--- src/rtl/change_dispenser.sv ---
// ---------------------------------------------------------------------------
// change_dispenser
//   Pays out change in 25c/10c/5c coins with a greedy algorithm. Each coin is
//   requested from a hopper one at a time. The request is held until the
//   hopper acknowledges it, or until ACK_TIMEOUT cycles pass without an ack.
//
// Parameters
//   ACK_TIMEOUT : cycles in REQ without hopper_ack before the payout faults
//
// Ports
//   clk        in   single clock, rising edge
//   reset      in   asynchronous, active-high
//   start      in   one-cycle payout request, samples amount (ignored while busy)
//   amount     in   [4:0] change owed in cents
//   hopper_ack in   hopper released the coin currently requested
//   coin_req   out  [2:0] one-hot {25c,10c,5c}, high only while requesting
//   busy       out  high whenever the FSM is not idle
//   done       out  one-cycle pulse on successful completion
//   err        out  one-cycle pulse on invalid amount or hopper timeout
//   coins_paid out  [2:0] coins acknowledged in the current/last transaction
// ---------------------------------------------------------------------------
module change_dispenser #(
  parameter int ACK_TIMEOUT = 15
) (
  input  logic       clk,
  input  logic       reset,
  input  logic       start,
  input  logic [4:0] amount,
  input  logic       hopper_ack,
  output logic [2:0] coin_req,
  output logic       busy,
  output logic       done,
  output logic       err,
  output logic [2:0] coins_paid
);

  localparam int TW = $clog2(ACK_TIMEOUT + 1);

  localparam logic [2:0] COIN_25 = 3'b100;
  localparam logic [2:0] COIN_10 = 3'b010;
  localparam logic [2:0] COIN_5  = 3'b001;

  typedef enum logic [2:0] {
    IDLE,
    CALC,
    REQ,
    DONE,
    FAULT
  } state_t;

  state_t         state_reg, state_next;
  logic [4:0]     remaining_reg, remaining_next;
  logic [2:0]     coin_sel_reg, coin_sel_next;
  logic [TW-1:0]  tmo_cnt_reg, tmo_cnt_next;
  logic [2:0]     coins_paid_reg, coins_paid_next;
  logic [2:0]     coin_req_reg, coin_req_next;
  logic           busy_reg, busy_next;
  logic           done_reg, done_next;
  logic           err_reg, err_next;
  logic [4:0]     coin_value;

  // Value in cents of the currently selected coin.
  always_comb begin
    case (coin_sel_reg)
      COIN_25: coin_value = 5'd25;
      COIN_10: coin_value = 5'd10;
      default: coin_value = 5'd5;
    endcase
  end

  always_comb begin
    state_next      = state_reg;
    remaining_next  = remaining_reg;
    coin_sel_next   = coin_sel_reg;
    tmo_cnt_next    = tmo_cnt_reg;
    coins_paid_next = coins_paid_reg;

    case (state_reg)
      IDLE: begin
        if (start) begin
          coins_paid_next = 3'd0;
          if (amount == 5'd0) begin
            state_next = DONE;
          end else if ((amount % 5'd5) != 5'd0) begin
            state_next = FAULT;
          end else begin
            remaining_next = amount;
            state_next     = CALC;
          end
        end
      end

      CALC: begin
        tmo_cnt_next = '0;
        if (remaining_reg == 5'd0) begin
          state_next = DONE;
        end else begin
          if (remaining_reg >= 5'd25)      coin_sel_next = COIN_25;
          else if (remaining_reg >= 5'd10) coin_sel_next = COIN_10;
          else                             coin_sel_next = COIN_5;
          state_next = REQ;
        end
      end

      REQ: begin
        // An ack in the final timeout cycle still counts as a payout.
        if (hopper_ack) begin
          remaining_next  = remaining_reg - coin_value;
          coins_paid_next = coins_paid_reg + 3'd1;
          tmo_cnt_next    = '0;
          state_next      = CALC;
        end else if (tmo_cnt_reg == TW'(ACK_TIMEOUT - 1)) begin
          tmo_cnt_next = '0;
          state_next   = FAULT;
        end else begin
          tmo_cnt_next = tmo_cnt_reg + TW'(1);
        end
      end

      DONE: begin
        state_next = IDLE;
      end

      FAULT: begin
        remaining_next = 5'd0;
        state_next     = IDLE;
      end

      default: begin
        state_next = IDLE;
      end
    endcase

    // Outputs are registered from the next state so they line up with it.
    coin_req_next = (state_next == REQ) ? coin_sel_next : 3'b000;
    busy_next     = (state_next != IDLE);
    done_next     = (state_next == DONE);
    err_next      = (state_next == FAULT);
  end

  always_ff @(posedge clk or posedge reset) begin
    if (reset) begin
      state_reg      <= IDLE;
      remaining_reg  <= 5'd0;
      coin_sel_reg   <= 3'b000;
      tmo_cnt_reg    <= '0;
      coins_paid_reg <= 3'd0;
      coin_req_reg   <= 3'b000;
      busy_reg       <= 1'b0;
      done_reg       <= 1'b0;
      err_reg        <= 1'b0;
    end else begin
      state_reg      <= state_next;
      remaining_reg  <= remaining_next;
      coin_sel_reg   <= coin_sel_next;
      tmo_cnt_reg    <= tmo_cnt_next;
      coins_paid_reg <= coins_paid_next;
      coin_req_reg   <= coin_req_next;
      busy_reg       <= busy_next;
      done_reg       <= done_next;
      err_reg        <= err_next;
    end
  end

  assign coin_req   = coin_req_reg;
  assign busy       = busy_reg;
  assign done       = done_reg;
  assign err        = err_reg;
  assign coins_paid = coins_paid_reg;

endmodule
--- config.mk ---
export PLATFORM = ihp-sg13g2
export DESIGN_NAME = change_dispenser
export DESIGN_NICKNAME = d
export VERILOG_FILES = /design/src/rtl/change_dispenser.sv
export SDC_FILE = /design/constraint.sdc
export NUM_CORES = 1
export LEC_CHECK = 0
export BUFFER_PORTS_ARGS = -buffer_cell sg13g2_buf_2
export CAP_MARGIN = 20
export CORE_UTILIZATION = 52
export CTS_CLUSTER_SIZE = 8
export DETAILED_ROUTE_END_ITERATION = 10
export PLACE_DENSITY_LB_ADDON = 0.15
export SETUP_SLACK_MARGIN = 0.4
export SLEW_MARGIN = 20
export SYNTH_ARGS = -nofsm -noshare
export SYNTH_HDL_FRONTEND = slang
export SYNTH_SLANG_ARGS = --single-unit
--- constraint.sdc ---
create_clock -name clk -period 0.99 [get_ports clk]
set_input_delay 0.099 -clock clk [delete_from_list [all_inputs] [get_ports clk]]
set_output_delay 0.099 -clock clk [all_outputs]
set_load 0.005 [all_outputs]
--- ihp-sg13g2_excerpts/config.mk ---
# Some lines of ihp-sg13g2/config.mk
# A value set with ?= is a default, which the design's own settings replace.
export DONT_USE_CELLS += \
sg13g2_lgcp_1 \
sg13g2_sighold \
sg13g2_slgcp_1 \
sg13g2_dfrbp_2
export CORE_MARGIN ?= 17.5
export PLACE_DENSITY ?= 0.65
export MIN_ROUTING_LAYER    ?= Metal2
export MAX_ROUTING_LAYER    ?= Metal5
--- ihp-sg13g2_excerpts/tech.lef ---
# Some lines of ihp-sg13g2/lef/sg13g2_tech.lef
LAYER Metal1
  TYPE ROUTING ;
  DIRECTION HORIZONTAL ;
  PITCH 0.42 ;
  WIDTH 0.16 ;
END Metal1
LAYER Metal2
  TYPE ROUTING ;
  DIRECTION VERTICAL ;
  PITCH 0.48 ;
  WIDTH 0.20 ;
END Metal2
LAYER Metal3
  TYPE ROUTING ;
  DIRECTION HORIZONTAL ;
  PITCH 0.42 ;
  WIDTH 0.20 ;
END Metal3
LAYER Metal4
  TYPE ROUTING ;
  DIRECTION VERTICAL ;
  PITCH 0.48 ;
  WIDTH 0.20 ;
END Metal4
LAYER Metal5
  TYPE ROUTING ;
  DIRECTION HORIZONTAL ;
  PITCH 0.42 ;
  WIDTH 0.20 ;
END Metal5
# Some lines of ihp-sg13g2/lef/sg13g2_stdcell.lef
SITE CoreSite
  CLASS CORE ;
  SIZE 0.48 BY 3.78 ;
END CoreSite
--- ihp-sg13g2_excerpts/setRC.tcl ---
# Some lines of ihp-sg13g2/setRC.tcl
# Resistance in kohm and capacitance in pF, per um of wire. Final timing uses extracted values instead.
set_layer_rc -layer Metal2 -resistance 2.53519E-03 -capacitance 1.69121E-04
set_layer_rc -layer Metal3 -resistance 1.54329E-03 -capacitance 1.82832E-04
set_layer_rc -layer Metal4 -resistance 6.31424E-04 -capacitance 1.66454E-04
set_layer_rc -layer Metal5 -resistance 6.84051E-04 -capacitance 8.57431E-05
set_wire_rc -signal -resistance 2.07259E-03 -capacitance 1.73072E-04
set_wire_rc -clock -resistance 2.48603E-03 -capacitance 1.44812E-04
--- ihp-sg13g2_excerpts/cells.lib ---
/* Excerpt of the cell library that the flow read, with its values unchanged. It holds, for a
   selection of cell families, the type with the most instances after synthesis of the first run. It
   also covers part of the worst setup path after layout of the first run. Delay tables are given
   for some arcs of that path. Other cells, attributes and tables are omitted. */
/* ihp-sg13g2/lib/sg13g2_stdcell_typ_1p20V_25C.lib */
library (sg13g2_stdcell_typ_1p20V_25C) {
  delay_model : table_lookup;
  capacitive_load_unit (1,pf);
  leakage_power_unit : "1pW";
  time_unit : "1ns";
  voltage_unit : "1V";
  nom_temperature : 25;
  nom_voltage : 1.2;
  operating_conditions (sg13g2_stdcell_typ_1p20V_25C) {
    process : 1;
    temperature : 25;
    voltage : 1.2;
  }
  lu_table_template (TIMING_DELAY_7x7ds1) {
    variable_1 : input_net_transition;
    variable_2 : total_output_net_capacitance;
  }
  cell (sg13g2_dfrbpq_1) {
    area : 48.9888;
    cell_leakage_power : 510.516;
    pin (Q) {
      direction : "output";
      function : "IQ";
    }
    pin (CLK) {
      direction : "input";
      capacitance : 0.00276968;
    }
    pin (D) {
      direction : "input";
      capacitance : 0.00141962;
    }
    pin (RESET_B) {
      direction : "input";
      capacitance : 0.00508666;
    }
    ff (IQ,IQN) {
      clear : "RESET_B'";
      clocked_on : "CLK";
      next_state : "D";
    }
  }
  cell (sg13g2_dfrbpq_2) {
    area : 50.8032;
    pin (Q) {
      direction : "output";
      function : "IQ";
      timing () {
        related_pin : "CLK";
        timing_sense : non_unate;
        timing_type : rising_edge;
        cell_rise (TIMING_DELAY_7x7ds1) {
          index_1 ("0.0186, 0.0966, 0.174, 0.3294, 0.6408, 1.263, 2.5074");
          index_2 ("0.001, 0.0468, 0.078, 0.1296, 0.216, 0.36, 0.6");
          values ( \
            "0.167479, 0.239245, 0.282804, 0.354412, 0.474129, 0.673521, 1.006", \
            "0.205028, 0.276785, 0.320311, 0.392013, 0.511729, 0.711206, 1.04357", \
            "0.230715, 0.302456, 0.345941, 0.417511, 0.537241, 0.736556, 1.0695", \
            "0.269105, 0.340814, 0.384362, 0.455974, 0.575667, 0.774967, 1.10725", \
            "0.3243, 0.396061, 0.439583, 0.511148, 0.630938, 0.830225, 1.16242", \
            "0.400433, 0.47233, 0.515871, 0.587529, 0.707205, 0.906748, 1.23883", \
            "0.502744, 0.575123, 0.618683, 0.690349, 0.810033, 1.00941, 1.34157" \
          );
        }
      }
    }
    pin (CLK) {
      direction : "input";
      capacitance : 0.00277906;
    }
    pin (D) {
      direction : "input";
      capacitance : 0.00142328;
    }
    pin (RESET_B) {
      direction : "input";
      capacitance : 0.00513072;
    }
    ff (IQ,IQN) {
      clear : "RESET_B'";
      clocked_on : "CLK";
      next_state : "D";
    }
  }
  cell (sg13g2_nand3_1) {
    area : 9.072;
    pin (Y) {
      direction : "output";
      function : "!(A*B*C)";
      timing () {
        related_pin : "A";
        timing_sense : negative_unate;
        timing_type : combinational;
        cell_fall (TIMING_DELAY_7x7ds1) {
          index_1 ("0.0186, 0.0966, 0.174, 0.3294, 0.6408, 1.263, 2.5074");
          index_2 ("0.001, 0.0234, 0.039, 0.0648, 0.108, 0.18, 0.3");
          values ( \
            "0.0439296, 0.180243, 0.273306, 0.426913, 0.684112, 1.11264, 1.82685", \
            "0.0694206, 0.217081, 0.310674, 0.464647, 0.722055, 1.15111, 1.86538", \
            "0.0856332, 0.252329, 0.347774, 0.502035, 0.759518, 1.18809, 1.90242", \
            "0.108146, 0.311207, 0.416124, 0.575859, 0.834069, 1.2623, 1.97746", \
            "0.140848, 0.401689, 0.527262, 0.708536, 0.98259, 1.41476, 2.12781", \
            "0.187646, 0.531913, 0.692326, 0.915855, 1.23504, 1.70455, 2.43509", \
            "0.254861, 0.712685, 0.926169, 1.21319, 1.61689, 2.17871, 2.99382" \
          );
        }
      }
    }
    pin (A) {
      direction : "input";
      capacitance : 0.00287977;
    }
    pin (B) {
      direction : "input";
      capacitance : 0.00300949;
    }
    pin (C) {
      direction : "input";
      capacitance : 0.00297917;
    }
  }
  cell (sg13g2_nor2_1) {
    area : 7.2576;
    cell_leakage_power : 82.9235;
    pin (Y) {
      direction : "output";
      function : "!(A+B)";
    }
    pin (A) {
      direction : "input";
      capacitance : 0.00304068;
    }
    pin (B) {
      direction : "input";
      capacitance : 0.00291906;
    }
  }
  cell (sg13g2_o21ai_1) {
    area : 9.072;
    cell_leakage_power : 126.64;
    pin (Y) {
      direction : "output";
      function : "!((A1+A2)*B1)";
      timing () {
        related_pin : "A1";
        timing_sense : negative_unate;
        timing_type : combinational;
        cell_rise (TIMING_DELAY_7x7ds1) {
          index_1 ("0.0186, 0.0966, 0.174, 0.3294, 0.6408, 1.263, 2.5074");
          index_2 ("0.001, 0.0234, 0.039, 0.0648, 0.108, 0.18, 0.3");
          values ( \
            "0.0668415, 0.223627, 0.330984, 0.508018, 0.804765, 1.29807, 2.12143", \
            "0.0953483, 0.256032, 0.363672, 0.540956, 0.837477, 1.33134, 2.15476", \
            "0.113884, 0.283765, 0.391799, 0.569293, 0.86581, 1.36012, 2.18272", \
            "0.14018, 0.334521, 0.447091, 0.626565, 0.923634, 1.41808, 2.24234", \
            "0.177062, 0.419033, 0.545726, 0.737104, 1.04045, 1.5361, 2.35958", \
            "0.230108, 0.545586, 0.69841, 0.92049, 1.25197, 1.76604, 2.59242", \
            "0.311662, 0.729801, 0.929623, 1.20332, 1.59581, 2.17108, 3.04503" \
          );
        }
      }
    }
    pin (A1) {
      direction : "input";
      capacitance : 0.00337155;
    }
    pin (A2) {
      direction : "input";
      capacitance : 0.0033406;
    }
    pin (B1) {
      direction : "input";
      capacitance : 0.00320963;
    }
  }
}
The excerpt's cells in the synthesized netlist of the first run
Cells by type
  o21ai_1: number 29, area of all instances 263.1 sq um
  dfrbpq_1: number 23, area of all instances 1126.7 sq um
  nor2_1: number 18, area of all instances 130.6 sq um
  nand3_1: number 9, area of all instances 81.6 sq um
  other types (21): number 91, area of all instances 903.3 sq um
  all cells: number 170, area of all instances 2505.5 sq um

Worst setup path after layout of the first run, arc by arc
With extracted wires. A load is pins plus wire; the timer also models wire resistance, so a delay can differ from the table's value at that load.
Start of the path
  path kind: register to register
  launch clock arrival: 0.2028 ns
Arc by arc
  dfrbpq_2: arc CLK->Q, transitions rise->rise, input wire delay 0.0000 ns, input slew 0.0731 ns, fanout 7, output load 0.0313 pF, cell delay 0.2408 ns, arrival at the output 0.4436 ns
  or2_1: arc A->X, transitions rise->rise, input wire delay 0.0007 ns, input slew 0.0744 ns, fanout 2, output load 0.0166 pF, cell delay 0.1292 ns, arrival at the output 0.5735 ns
  a21oi_2: arc B1->Y, transitions rise->fall, input wire delay 0.0002 ns, input slew 0.0761 ns, fanout 1, output load 0.0076 pF, cell delay 0.0448 ns, arrival at the output 0.6185 ns
  o21ai_1: arc B1->Y, transitions fall->rise, input wire delay 0.0001 ns, input slew 0.0598 ns, fanout 1, output load 0.0087 pF, cell delay 0.0692 ns, arrival at the output 0.6878 ns
  nand3_1: arc A->Y, transitions rise->fall, input wire delay 0.0001 ns, input slew 0.1212 ns, fanout 1, output load 0.0054 pF, cell delay 0.1044 ns, arrival at the output 0.7923 ns
  buf_4: arc A->X, transitions fall->fall, input wire delay 0.0000 ns, input slew 0.0820 ns, fanout 8, output load 0.0413 pF, cell delay 0.1208 ns, arrival at the output 0.9131 ns
  o21ai_1: arc A1->Y, transitions fall->rise, input wire delay 0.0007 ns, input slew 0.0463 ns, fanout 1, output load 0.0064 pF, cell delay 0.1151 ns, arrival at the output 1.0290 ns
  o21ai_1: arc B1->Y, transitions rise->fall, input wire delay 0.0001 ns, input slew 0.0976 ns, fanout 1, output load 0.0025 pF, cell delay 0.0592 ns, arrival at the output 1.0882 ns
At the end point
  arrival: 1.0882 ns
  data required time: 1.0860 ns
  slack: -0.0022 ns

==> results.cfg, run 1 <==
[pwr]
comb_power_share_pct = 39.2
power-per-cell-area_mw_per_mm2 = 1180
power_frac_seq_pct = 52.6
p_leak_nw = 106
p_int_mw = 2.42
p_sw_mw = 1.16
ir_drop_mv = 7.84
switching_share_pct = 32.4
clkPwrFrac_pct = 8.2

[timing]
worst_slew_pin_slew_ns = 0.245
timing.final.ws_setup_ns = -0.00225
max_freq_mhz = 1010
drv_fanout = 0
holdWs_ns = 0.128
fin_crit_ns = 0.992
relSlewSlack_pct = 90.2
fin_worst_skew_ns = 0.0123
maxSlewViolCount = 0
final-hold-violation-count = 0
period_share_pct = 100
finalSetupViolCount = 1
rsz0062_at_grt = true

[cells_and_area]
final_area_mm2 = 0.00305
layout_commonest_cell = buf_1
mostFrequentLayoutCells = 33 x buf_1, 29 x o21ai_1, 25 x buf_2
nets = 239
drive_gt1_share_pct = 24.5
final_cells = 229
fin_util_pct = 68.6
diodes = 0
area_delta_synth_final_pct = 21.7
largest_reg_flops = 5

[setup_path]
crit_fanout = 8
cpMostUsedCell = o21ai_1
crit_type = register to register
cp_data_arrival_time_ns = 1.09
crit_chain = or2_1 -> a21oi_2 -> o21ai_1 -> nand3_1 -> buf_4 -> o21ai_1 -> o21ai_1
startpoint_type = register
slowest_stage = dfrbpq_2
cp-end-kind = register
crit_required_ns = 1.09
slowest_delay_ns = 0.24

[drt]
wl_per_cell_um = 20.9
via_count = 1377
wl_mm = 4.79
post-route-drc-count = 0
ant_nets = 0
vias_per_cell = 6.01
dr.pass1.iters = 4
drtIter0Drc = 99

[global_routing]
grt-ovfl-total = 0
grt_pass1_vias = 1329
grt_usage_pct = 6.41
antenna_found_initial = 0
grt_first_pass_wirelength_mm = 7.73
grt_max_degree = 9

[synth]
post_synth.cell_area_avg_um2 = 14.7
netlist_area_mm2 = 0.00251
ys_warn_count = 1
synth_fp_nets = 179
ys_types = 25
netlist_top_cells_area = dfrbpq_1 45%, o21ai_1 11%, nor2_1 5.2%
ys_ff_latch = 23
ys_seq_area_share_pct = 45.0
synth_area_leader_cell = dfrbpq_1
synth_top_area_share_pct = 45.0
syn_inst = 170

[clock_tree]
clock_latency_ns = 0.20
cts_buffers = 5
root_buffer = buf_2
cts.sinks = 23
clockBufferDepth = 2
cts_tree = built
ctsHoldBuffers = 0
htreeDepth = 2
clk_pin_slew_ns = 0.07

[floorplan]
start_util_pct = 56.4
tap_cells = 0
die-area_mm2 = 0.0109
die_y_um = 104
core_mm2 = 0.00444
rows = 17
num_io_pins = 18
die_width_um = 104

[placement]
globalplace.congestion = 0.479
dp.cells = 207
portBuffers = 17
place_area_mm2 = 0.00281
dp_hpwl_mm = 3.61

[flow_run]
maxCapViolCount = 0

[outcome]
violations = negative setup slack
outcome = complete, but fails checks

[worst_hold_path]
hp-class = primary input to async pin
logic make-up (layout without fill, tap and decap cells):
| kind of cell | count (synthesis) | in the layout | synth area share [%] |
|---|---|---|---|
| flip-flops | 23 | 23 | 45.0 |
| XOR/XNOR | 6 | 6 | 3.48 |
| multiplexers | 1 | 1 | 0.724 |
| AO/OA/AOI/OAI | 49 | 49 | 19.0 |
| buffers and inverters | 14 | 73 | 4.49 |
| AND/OR/NAND/NOR | 77 | 77 | 27.4 |
cells in the mapped netlist:
cell type,instances
a221oi_1,3
nand4_1,2
buf_4,4
and2_1,5
and3_1,3
a22oi_1,6
nor2_2,2
nor3_1,6
nand2_1,13
xor2_1,6
nor2_1,18
nand2b_2,1
dfrbpq_1,23
nand2_2,2
nor2b_1,3
nand3_1,9
inv_1,10
nor4_1,1
nand2b_1,8
a21o_1,1
o21ai_1,29
nor3_2,2
or2_1,2
a21oi_1,10
mux2_1,1
layer usage:
| layer | track usage (%) | vias up | wire length [um] |
|---|---|---|---|
| Metal5 | 0 | - | 13 |
| Metal4 | 0 | 2 | 178 |
| Metal3 | 11.0 | 39 | 2220 |
| Metal2 | 15.2 | 607 | 2380 |
| Metal1 | - | 729 | - |
path summary, 6_finish.rpt:
kind	start	endpoint	slack, ns	cells past startpoint
min in group clk	amount[2]	remaining_reg[2]	0.13	3
setup reg to reg	err	remaining_reg[2]	-0.002	7
setup / recovery	err	remaining_reg[2]	-0.002	7
hold reg to reg	tmo_cnt_reg[1]	tmo_cnt_reg[1]	0.33	1
max in group asynchronous	reset	state_reg[0]	0.55	3
hold / removal	reset	coins_paid[0]	0.13	2
power by group through the flow:
stage | registers [mW] | clock network (mW) | logic [mW]
6_report | 1.88 | 0.295 | 1.40
5_1_grt | 1.92 | 0.343 | 1.55
4_1_cts | 1.88 | 0.302 | 1.32
3_5_place_dp | 1.91 | 0 | 1.19
3_3_place_gp | 1.89 | 0 | 1.16
2_1_floorplan | 1.84 | 0 | 0.887
final cells by class:
class                   instances  area [um^2]
clock buffers                   5         45.4
clock inverters                 1         5.44
fillers                       219         1390
inverters                      10         56.2
multi-input cells             133         1300
flip-flops and latches         23         1140
repair buffers                 57          497
stage by stage:
stage	total power, mW	worst slack (ns)	TNS [ns]
3_3_place_gp	3.05	-0.0169	-0.0648
4_1_cts	3.49	0.00284	0
6_report	3.58	-0.00225	-0.00225
2_1_floorplan	2.73	0.117	0
3_5_place_dp	3.10	-0.0868	-0.471
5_1_grt	3.81	-0.0982	-0.853
critical path: cells and delay by family (launching register included):
| kind | cells | cell delay, ns |
|---|---|---|
| flops | 1 | 0.24 |
| buf+inv | 1 | 0.12 |
| compound gates | 4 | 0.29 |
| simple gates | 2 | 0.23 |
what timing repair did:
item	4_1_cts	5_1_grt
setup buffers	13	3
pin swaps	12	5
gates resized for setup	9	6
endpoints found under the setup margin	27	30
No activity file was read; power rests on OpenSTA's default activity.
==> run 2: changes to the inputs <==
--- a/config.mk
+++ b/config.mk
@@ -7,6 +7,7 @@
 export LEC_CHECK = 0
 export BUFFER_PORTS_ARGS = -buffer_cell sg13g2_buf_2
 export CAP_MARGIN = 20
+export CORE_ASPECT_RATIO = 1.25
 export CORE_UTILIZATION = 52
 export CTS_CLUSTER_SIZE = 8
 export DETAILED_ROUTE_END_ITERATION = 10
==> run 2 against run 1 <==
  * The flow still finishes with violations (negative setup slack)
  * Combinational power grew 12%
  * Power grew 8.1%
  * Critical path depth is the same
  * Sequential share of layout area shrank 2.2 points
  * Global-route usage grew 0.79 points
  * Cell area grew 6.4%
  * Count of clock-buffer cells in the layout grew 1
  * Maximum frequency shrank 7.3%
  * Utilization grew 1.2 points
  * Clock skew shrank 0.0069 ns
  * Sequential power is essentially flat
  * Critical path type unchanged
==> results.cfg, run 2 (synthesized netlist as in run 1, its figures left out) <==
[pwr]
power.total_mw = 3.87
ir_drop_mv = 14.0
power-per-cell-area_mw_per_mm2 = 1190
p_leak_nw = 108

[floorplan]
tap_cells = 0
die_width_um = 97.1
start_util_pct = 53.9
die_y_um = 113
rows = 20
die-area_mm2 = 0.0109
core_mm2 = 0.00464
num_io_pins = 18

[flow_run]
maxCapViolCount = 0

[placement]
dp.cells = 213
portBuffers = 17
globalplace.congestion = 0.477
dp_hpwl_mm = 3.94

[timing]
max_freq_mhz = 935
fin_crit_ns = 1.07
worst_slew_pin_slew_ns = 0.246
fin_worst_skew_ns = 0.00537
holdWs_ns = 0.110
drv_fanout = 0
timing.final.ws_setup_ns = -0.0798
rsz0062_at_grt = true
final-hold-violation-count = 0
fin_tns_setup_ns = -0.344
relSlewSlack_pct = 90.2
finalSetupViolCount = 9
maxSlewViolCount = 0
period_share_pct = 108

[outcome]
violations = negative setup slack
outcome = complete, but fails checks

[cells_and_area]
mostFrequentLayoutCells = 47 x buf_1, 29 x o21ai_1, 25 x buf_2
drive_gt1_share_pct = 27.5
diodes = 0
layout_commonest_cell = buf_1
final_cells = 247
nets = 256
fin_util_pct = 69.8
largest_reg_flops = 5
area_delta_synth_final_pct = 29.5

[drt]
via_count = 1515
ant_nets = 0
wl_mm = 5.45
wl_per_cell_um = 22.1
vias_per_cell = 6.13
drtIter0Drc = 123
post-route-drc-count = 0
dr.pass1.iters = 4

[clock_tree]
cts_tree = built
ctsHoldBuffers = 0
cts_buffers = 5
htreeDepth = 2
clock_latency_ns = 0.20
clockBufferDepth = 2
root_buffer = buf_4
clk_pin_slew_ns = 0.05
cts.sinks = 23

[global_routing]
antenna_found_initial = 0
grt_pass1_vias = 1369
grt_first_pass_wirelength_mm = 8.56
grt_usage_pct = 7.21
grt-ovfl-total = 0
grt_max_degree = 9

[worst_hold_path]
hp-class = primary input to async pin

[setup_path]
cp_data_arrival_time_ns = 1.15
cp-end-kind = register
crit_fanout = 6
crit_chain = or2_1 -> a21oi_1 -> o21ai_1 -> nand3_1 -> buf_2 -> a22oi_1 -> o21ai_1
crit_required_ns = 1.07
startpoint_type = register
slowest_delay_ns = 0.24
slowest_stage = dfrbpq_2
crit_type = register to register
cpMostUsedCell = o21ai_1
-- run 2: worst max-delay path: cells and delay by family, from the launching register on --
| family | cells | cell delay, ns |
|---|---|---|
| buffers and inverters | 1 | 0.13 |
| DFF | 1 | 0.24 |
| AOI/OAI and AO/OA | 4 | 0.30 |
| and+or+nand+nor | 2 | 0.28 |
-- run 2: layout make-up --
cell class / instances / area, um^2
clock buffer: 6 / 79.8
clock inverter: 1 / 5.44
fill: 225 / 1400
inverter: 10 / 56.2
multi-input combinational: 133 / 1330
sequential: 23 / 1150
timing repair buffer: 74 / 622
-- run 2: through the flow --
step	setup slack, ns	area [um^2]
2_1_floorplan	0.117	2540
3_3_place_gp	-0.0339	2850
3_5_place_dp	-0.104	2850
4_1_cts	-0.0151	3160
5_1_grt	-0.160	3240
6_report	-0.0798	3240
-- run 2: worst paths after layout --
| check | end | start | cells past startpoint | slack (ns) |
|---|---|---|---|---|
| max | remaining_reg[4] | state_reg[1] | 7 | -0.08 |
| min | tmo_cnt_reg[3] | reset | 2 | 0.11 |
| max reg2reg | remaining_reg[4] | state_reg[1] | 7 | -0.08 |
| min reg2reg | tmo_cnt_reg[1] | tmo_cnt_reg[1] | 1 | 0.32 |
| max in group asynchronous | state_reg[0] | reset | 3 | 0.57 |
| min in group clk | err | start | 3 | 0.14 |
-- run 2: timing repair --
item / 4_1_cts / 5_1_grt
setup buffers: 20 / 7
pin swaps: 21 / 11
gates resized for setup: 17 / 8
endpoints found under the setup margin: 26 / 27
hold endpoints to repair: 0 / 0
-- run 2: metal layers --
metal,share of wire [%],GRT usage (%),wire length [um]
Metal2,60,22.8,3280
Metal5,0,0,0
Metal3,31,7.98,1700
Metal4,8.7,0.231,472
-- run 2: power breakdown --
part | internal, mW | switching [mW]
Combinational | 0.721 | 0.853
Sequential | 1.68 | 0.209
Clock | 0.201 | 0.209
==> run 3: changes to the inputs <==
--- a/config.mk
+++ b/config.mk
@@ -5,9 +5,9 @@
 export SDC_FILE = /design/constraint.sdc
 export NUM_CORES = 1
 export LEC_CHECK = 0
+export ABC_AREA = 1
 export BUFFER_PORTS_ARGS = -buffer_cell sg13g2_buf_2
 export CAP_MARGIN = 20
-export CORE_ASPECT_RATIO = 1.25
 export CORE_UTILIZATION = 52
 export CTS_CLUSTER_SIZE = 8
 export DETAILED_ROUTE_END_ITERATION = 10
==> run 3 against run 2 <==
  * The flow still finishes with violations (negative setup slack)
  * Synthesized cell count grew 2.4%
  * Flip-flop and latch count is the same
  * Non-clock buffer count grew 12
  * Final cell count grew 8.1%
  * Highest routed layer unchanged
  * Utilization grew 6.2 points
  * Register-to-register slack lost 0.04 ns
  * Critical path depth grew 3
  * Largest cell class unchanged
  * Count of clock-buffer cells in the layout grew 1
  * Clock skew grew 0.013 ns
  * Power grew 18%
  * Routed wire length shrank 5.1%
  * Critical path type unchanged
  * Via count shrank 3.6%
==> results.cfg, run 3 <==
[outcome]
outcome = complete, but fails checks
violations = negative setup slack

[setup_path]
slowest_delay_ns = 0.20
crit-reg2reg-launch = coin_sel_reg[0]
cp_data_arrival_time_ns = 1.19
crit_type = register to register
slowest_stage = dfrbpq_2
r2r-end = remaining_reg[4]
crit_chain = buf_1 -> nor2_1 -> nand2_1 -> nand2_2 -> nor2b_2 -> o21ai_1 -> nand2_2 -> nand3_1 -> nand3_1 -> a21oi_1
cp-startpoint = coin_sel_reg[0]
startpoint_type = register
r2r_slack_ns = -0.12
crit_required_ns = 1.08
crit_fanout = 3
cp-end-kind = register
worstRegToRegCells = 10

[floorplan]
start_util_pct = 55.7
die_y_um = 103
die-area_mm2 = 0.0107
num_io_pins = 18
core_mm2 = 0.00438
die_width_um = 103
tap_cells = 0
rows = 17

[synth]
post_synth.cell_area_avg_um2 = 14.0
ys_types = 23
netlist_top_cells_area = dfrbpq_1 46%, inv_1 6.5%, o21ai_1 5.6%
ys_seq_area_share_pct = 46.2
syn_inst = 174
ys_warn_count = 1
ys_ff_latch = 23
synth_top_area_share_pct = 46.2
netlist_area_mm2 = 0.00244
synth_fp_nets = 183
synth_area_leader_cell = dfrbpq_1
synth_most_common_cell = inv_1
yosys-top-cells-count = 29 x inv_1, 23 x dfrbpq_1, 16 x nor2_1
synth_ff_type = dfrbpq_1

[cells_and_area]
final_area_mm2 = 0.00333
diodes = 0
mostFrequentLayoutCells = 60 x buf_1, 32 x buf_2, 24 x inv_1
area_delta_synth_final_pct = 36.5
drive_gt1_share_pct = 38.2
nFillCells = 186
largest_reg_flops = 5
nets = 275
layout_commonest_cell = buf_1
final_cells = 267

[clock_tree]
cts_buffers = 5
root_buffer = buf_2
clock_latency_ns = 0.20
clockBufferDepth = 2
clk_pin_slew_ns = 0.08
cts_tree = built
cts.sinks = 23
htreeDepth = 2
ctsHoldBuffers = 0

[placement]
dp_hpwl_mm = 3.65
dp_slack_ns = -0.0828
portBuffers = 17
place_area_mm2 = 0.00286
globalplace.congestion = 0.508
dp.cells = 224

[drt]
via_count = 1460
wl_mm = 5.17
wl_per_cell_um = 19.4
dr.pass1.iters = 4
ant_nets = 0
drtIter0Drc = 86
vias_per_cell = 5.47
post-route-drc-count = 0

[global_routing]
grt_usage_pct = 6.86
antenna_found_initial = 0
grt_max_degree = 9
grt_pass1_vias = 1408
grt_first_pass_wirelength_mm = 8.29
grt-ovfl-total = 0

[timing]
timing.final.ws_setup_ns = -0.117
holdWs_ns = 0.118
fin_worst_skew_ns = 0.0183
max_freq_mhz = 904
finalSetupViolCount = 21
maxSlewViolCount = 0
final-hold-violation-count = 0
worst_slew_pin_slew_ns = 0.241
relSlewSlack_pct = 90.4
drv_fanout = 0
fin_crit_ns = 1.11
period_share_pct = 112
rsz0062_at_grt = true

[pwr]
p_sw_mw = 1.64
p_leak_nw = 89.8
switching_share_pct = 36.0
p_int_mw = 2.92
ir_drop_mv = 10.2
power_frac_seq_pct = 42.9
clkPwrFrac_pct = 7.4
power-per-cell-area_mw_per_mm2 = 1370
comb_power_share_pct = 49.7

[flow_run]
maxCapViolCount = 0

[worst_hold_path]
worstHoldStart = hopper_ack
hold_depth = 3
hp-class = primary input to register
hold_path_end = coins_paid[0]
## run 3: changes by cell type after synthesis, moves of 3 or more
cell and change:
and3_1 -3, xnor2_1 +6, xor2_1 -6, o21ai_1 -14, buf_4 -3, inv_2 +8
inv_1 +19, and2_1 -4, a221oi_1 -3, nor2_2 +8, nand2b_1 -7
## run 3: metal layers
metal	global-route usage [%]	wire (um)	part of all wire (%)
Metal3	9.87	2010	39
Metal4	0.273	316	6.1
Metal5	0	0	0
Metal2	18.5	2850	55
## run 3: power groups by stage
stage	Sequential (mW)	Clock [mW]	Combinational (mW)
after detailed placement	1.96	0	1.67
after global routing	1.99	0.374	2.51
after global placement	1.94	0	1.59
after CTS	1.95	0.333	2.03
final	1.96	0.336	2.27
after floorplan	1.93	0	1.13
## run 3: cell type report
cell class / count / area, um^2 / area share, %
inverter: 39 / 252 / 7.57
clock buffer: 7 / 59.9 / 1.80
sequential: 23 / 1140 / 34.3
clock inverter: 1 / 5.44 / 0.163
timing repair buffer: 86 / 689 / 20.7
multi-input combinational: 111 / 1180 / 35.4
## run 3: critical path, delay by kind of cell, from the launching register on
kind                   cells  cell delay (ns)
AO/OA/AOI/OAI              2             0.25
buffers and inverters      1             0.06
flip-flops                 1             0.20
AND/OR/NAND/NOR            7             0.49
## run 3: kinds of logic after synthesis
group / Yosys count / synth area share (%)
flip-flops: 23 / 46.2
AO/OA/AOI/OAI: 34 / 13.3
buffers and inverters: 40 / 10.3
AND/OR/NAND/NOR: 71 / 26.6
XOR/XNOR: 6 / 3.57
## run 3: what timing repair did
item | 4_1_cts | 5_1_grt
endpoints found under the setup margin | 26 | 30
resized for setup | 21 | 15
pin swaps | 21 | 21
endpoints found under the hold margin | 0 | 0
setup buffers | 25 | 10
## run 3: per-stage QoR
stage | power [mW] | utilization, % | setup TNS (ns)
global route | 4.87 | 76.0 | -2.66
detailed placement | 3.63 | 65.4 | -0.552
finish | 4.57 | 76.0 | -1.10
global placement | 3.54 | 65.4 | -0.148
CTS | 4.31 | 73.0 | -0.370
floorplan | 3.06 | - | 0
## run 3: worst max-delay path by stage
| stage | cells past startpoint | slack, ns | to |
|---|---|---|---|
| 2_1_floorplan | 10 | 0.03 | remaining_reg[4] |
| 3_3_place_gp | 11 | -0.03 | remaining_reg[4] |
| 3_5_place_dp | 10 | -0.08 | coin_req[1] |
| 4_1_cts | 10 | -0.09 | remaining_reg[4] |
| 5_1_grt | 10 | -0.25 | remaining_reg[4] |
| 6_report | 10 | -0.12 | remaining_reg[4] |
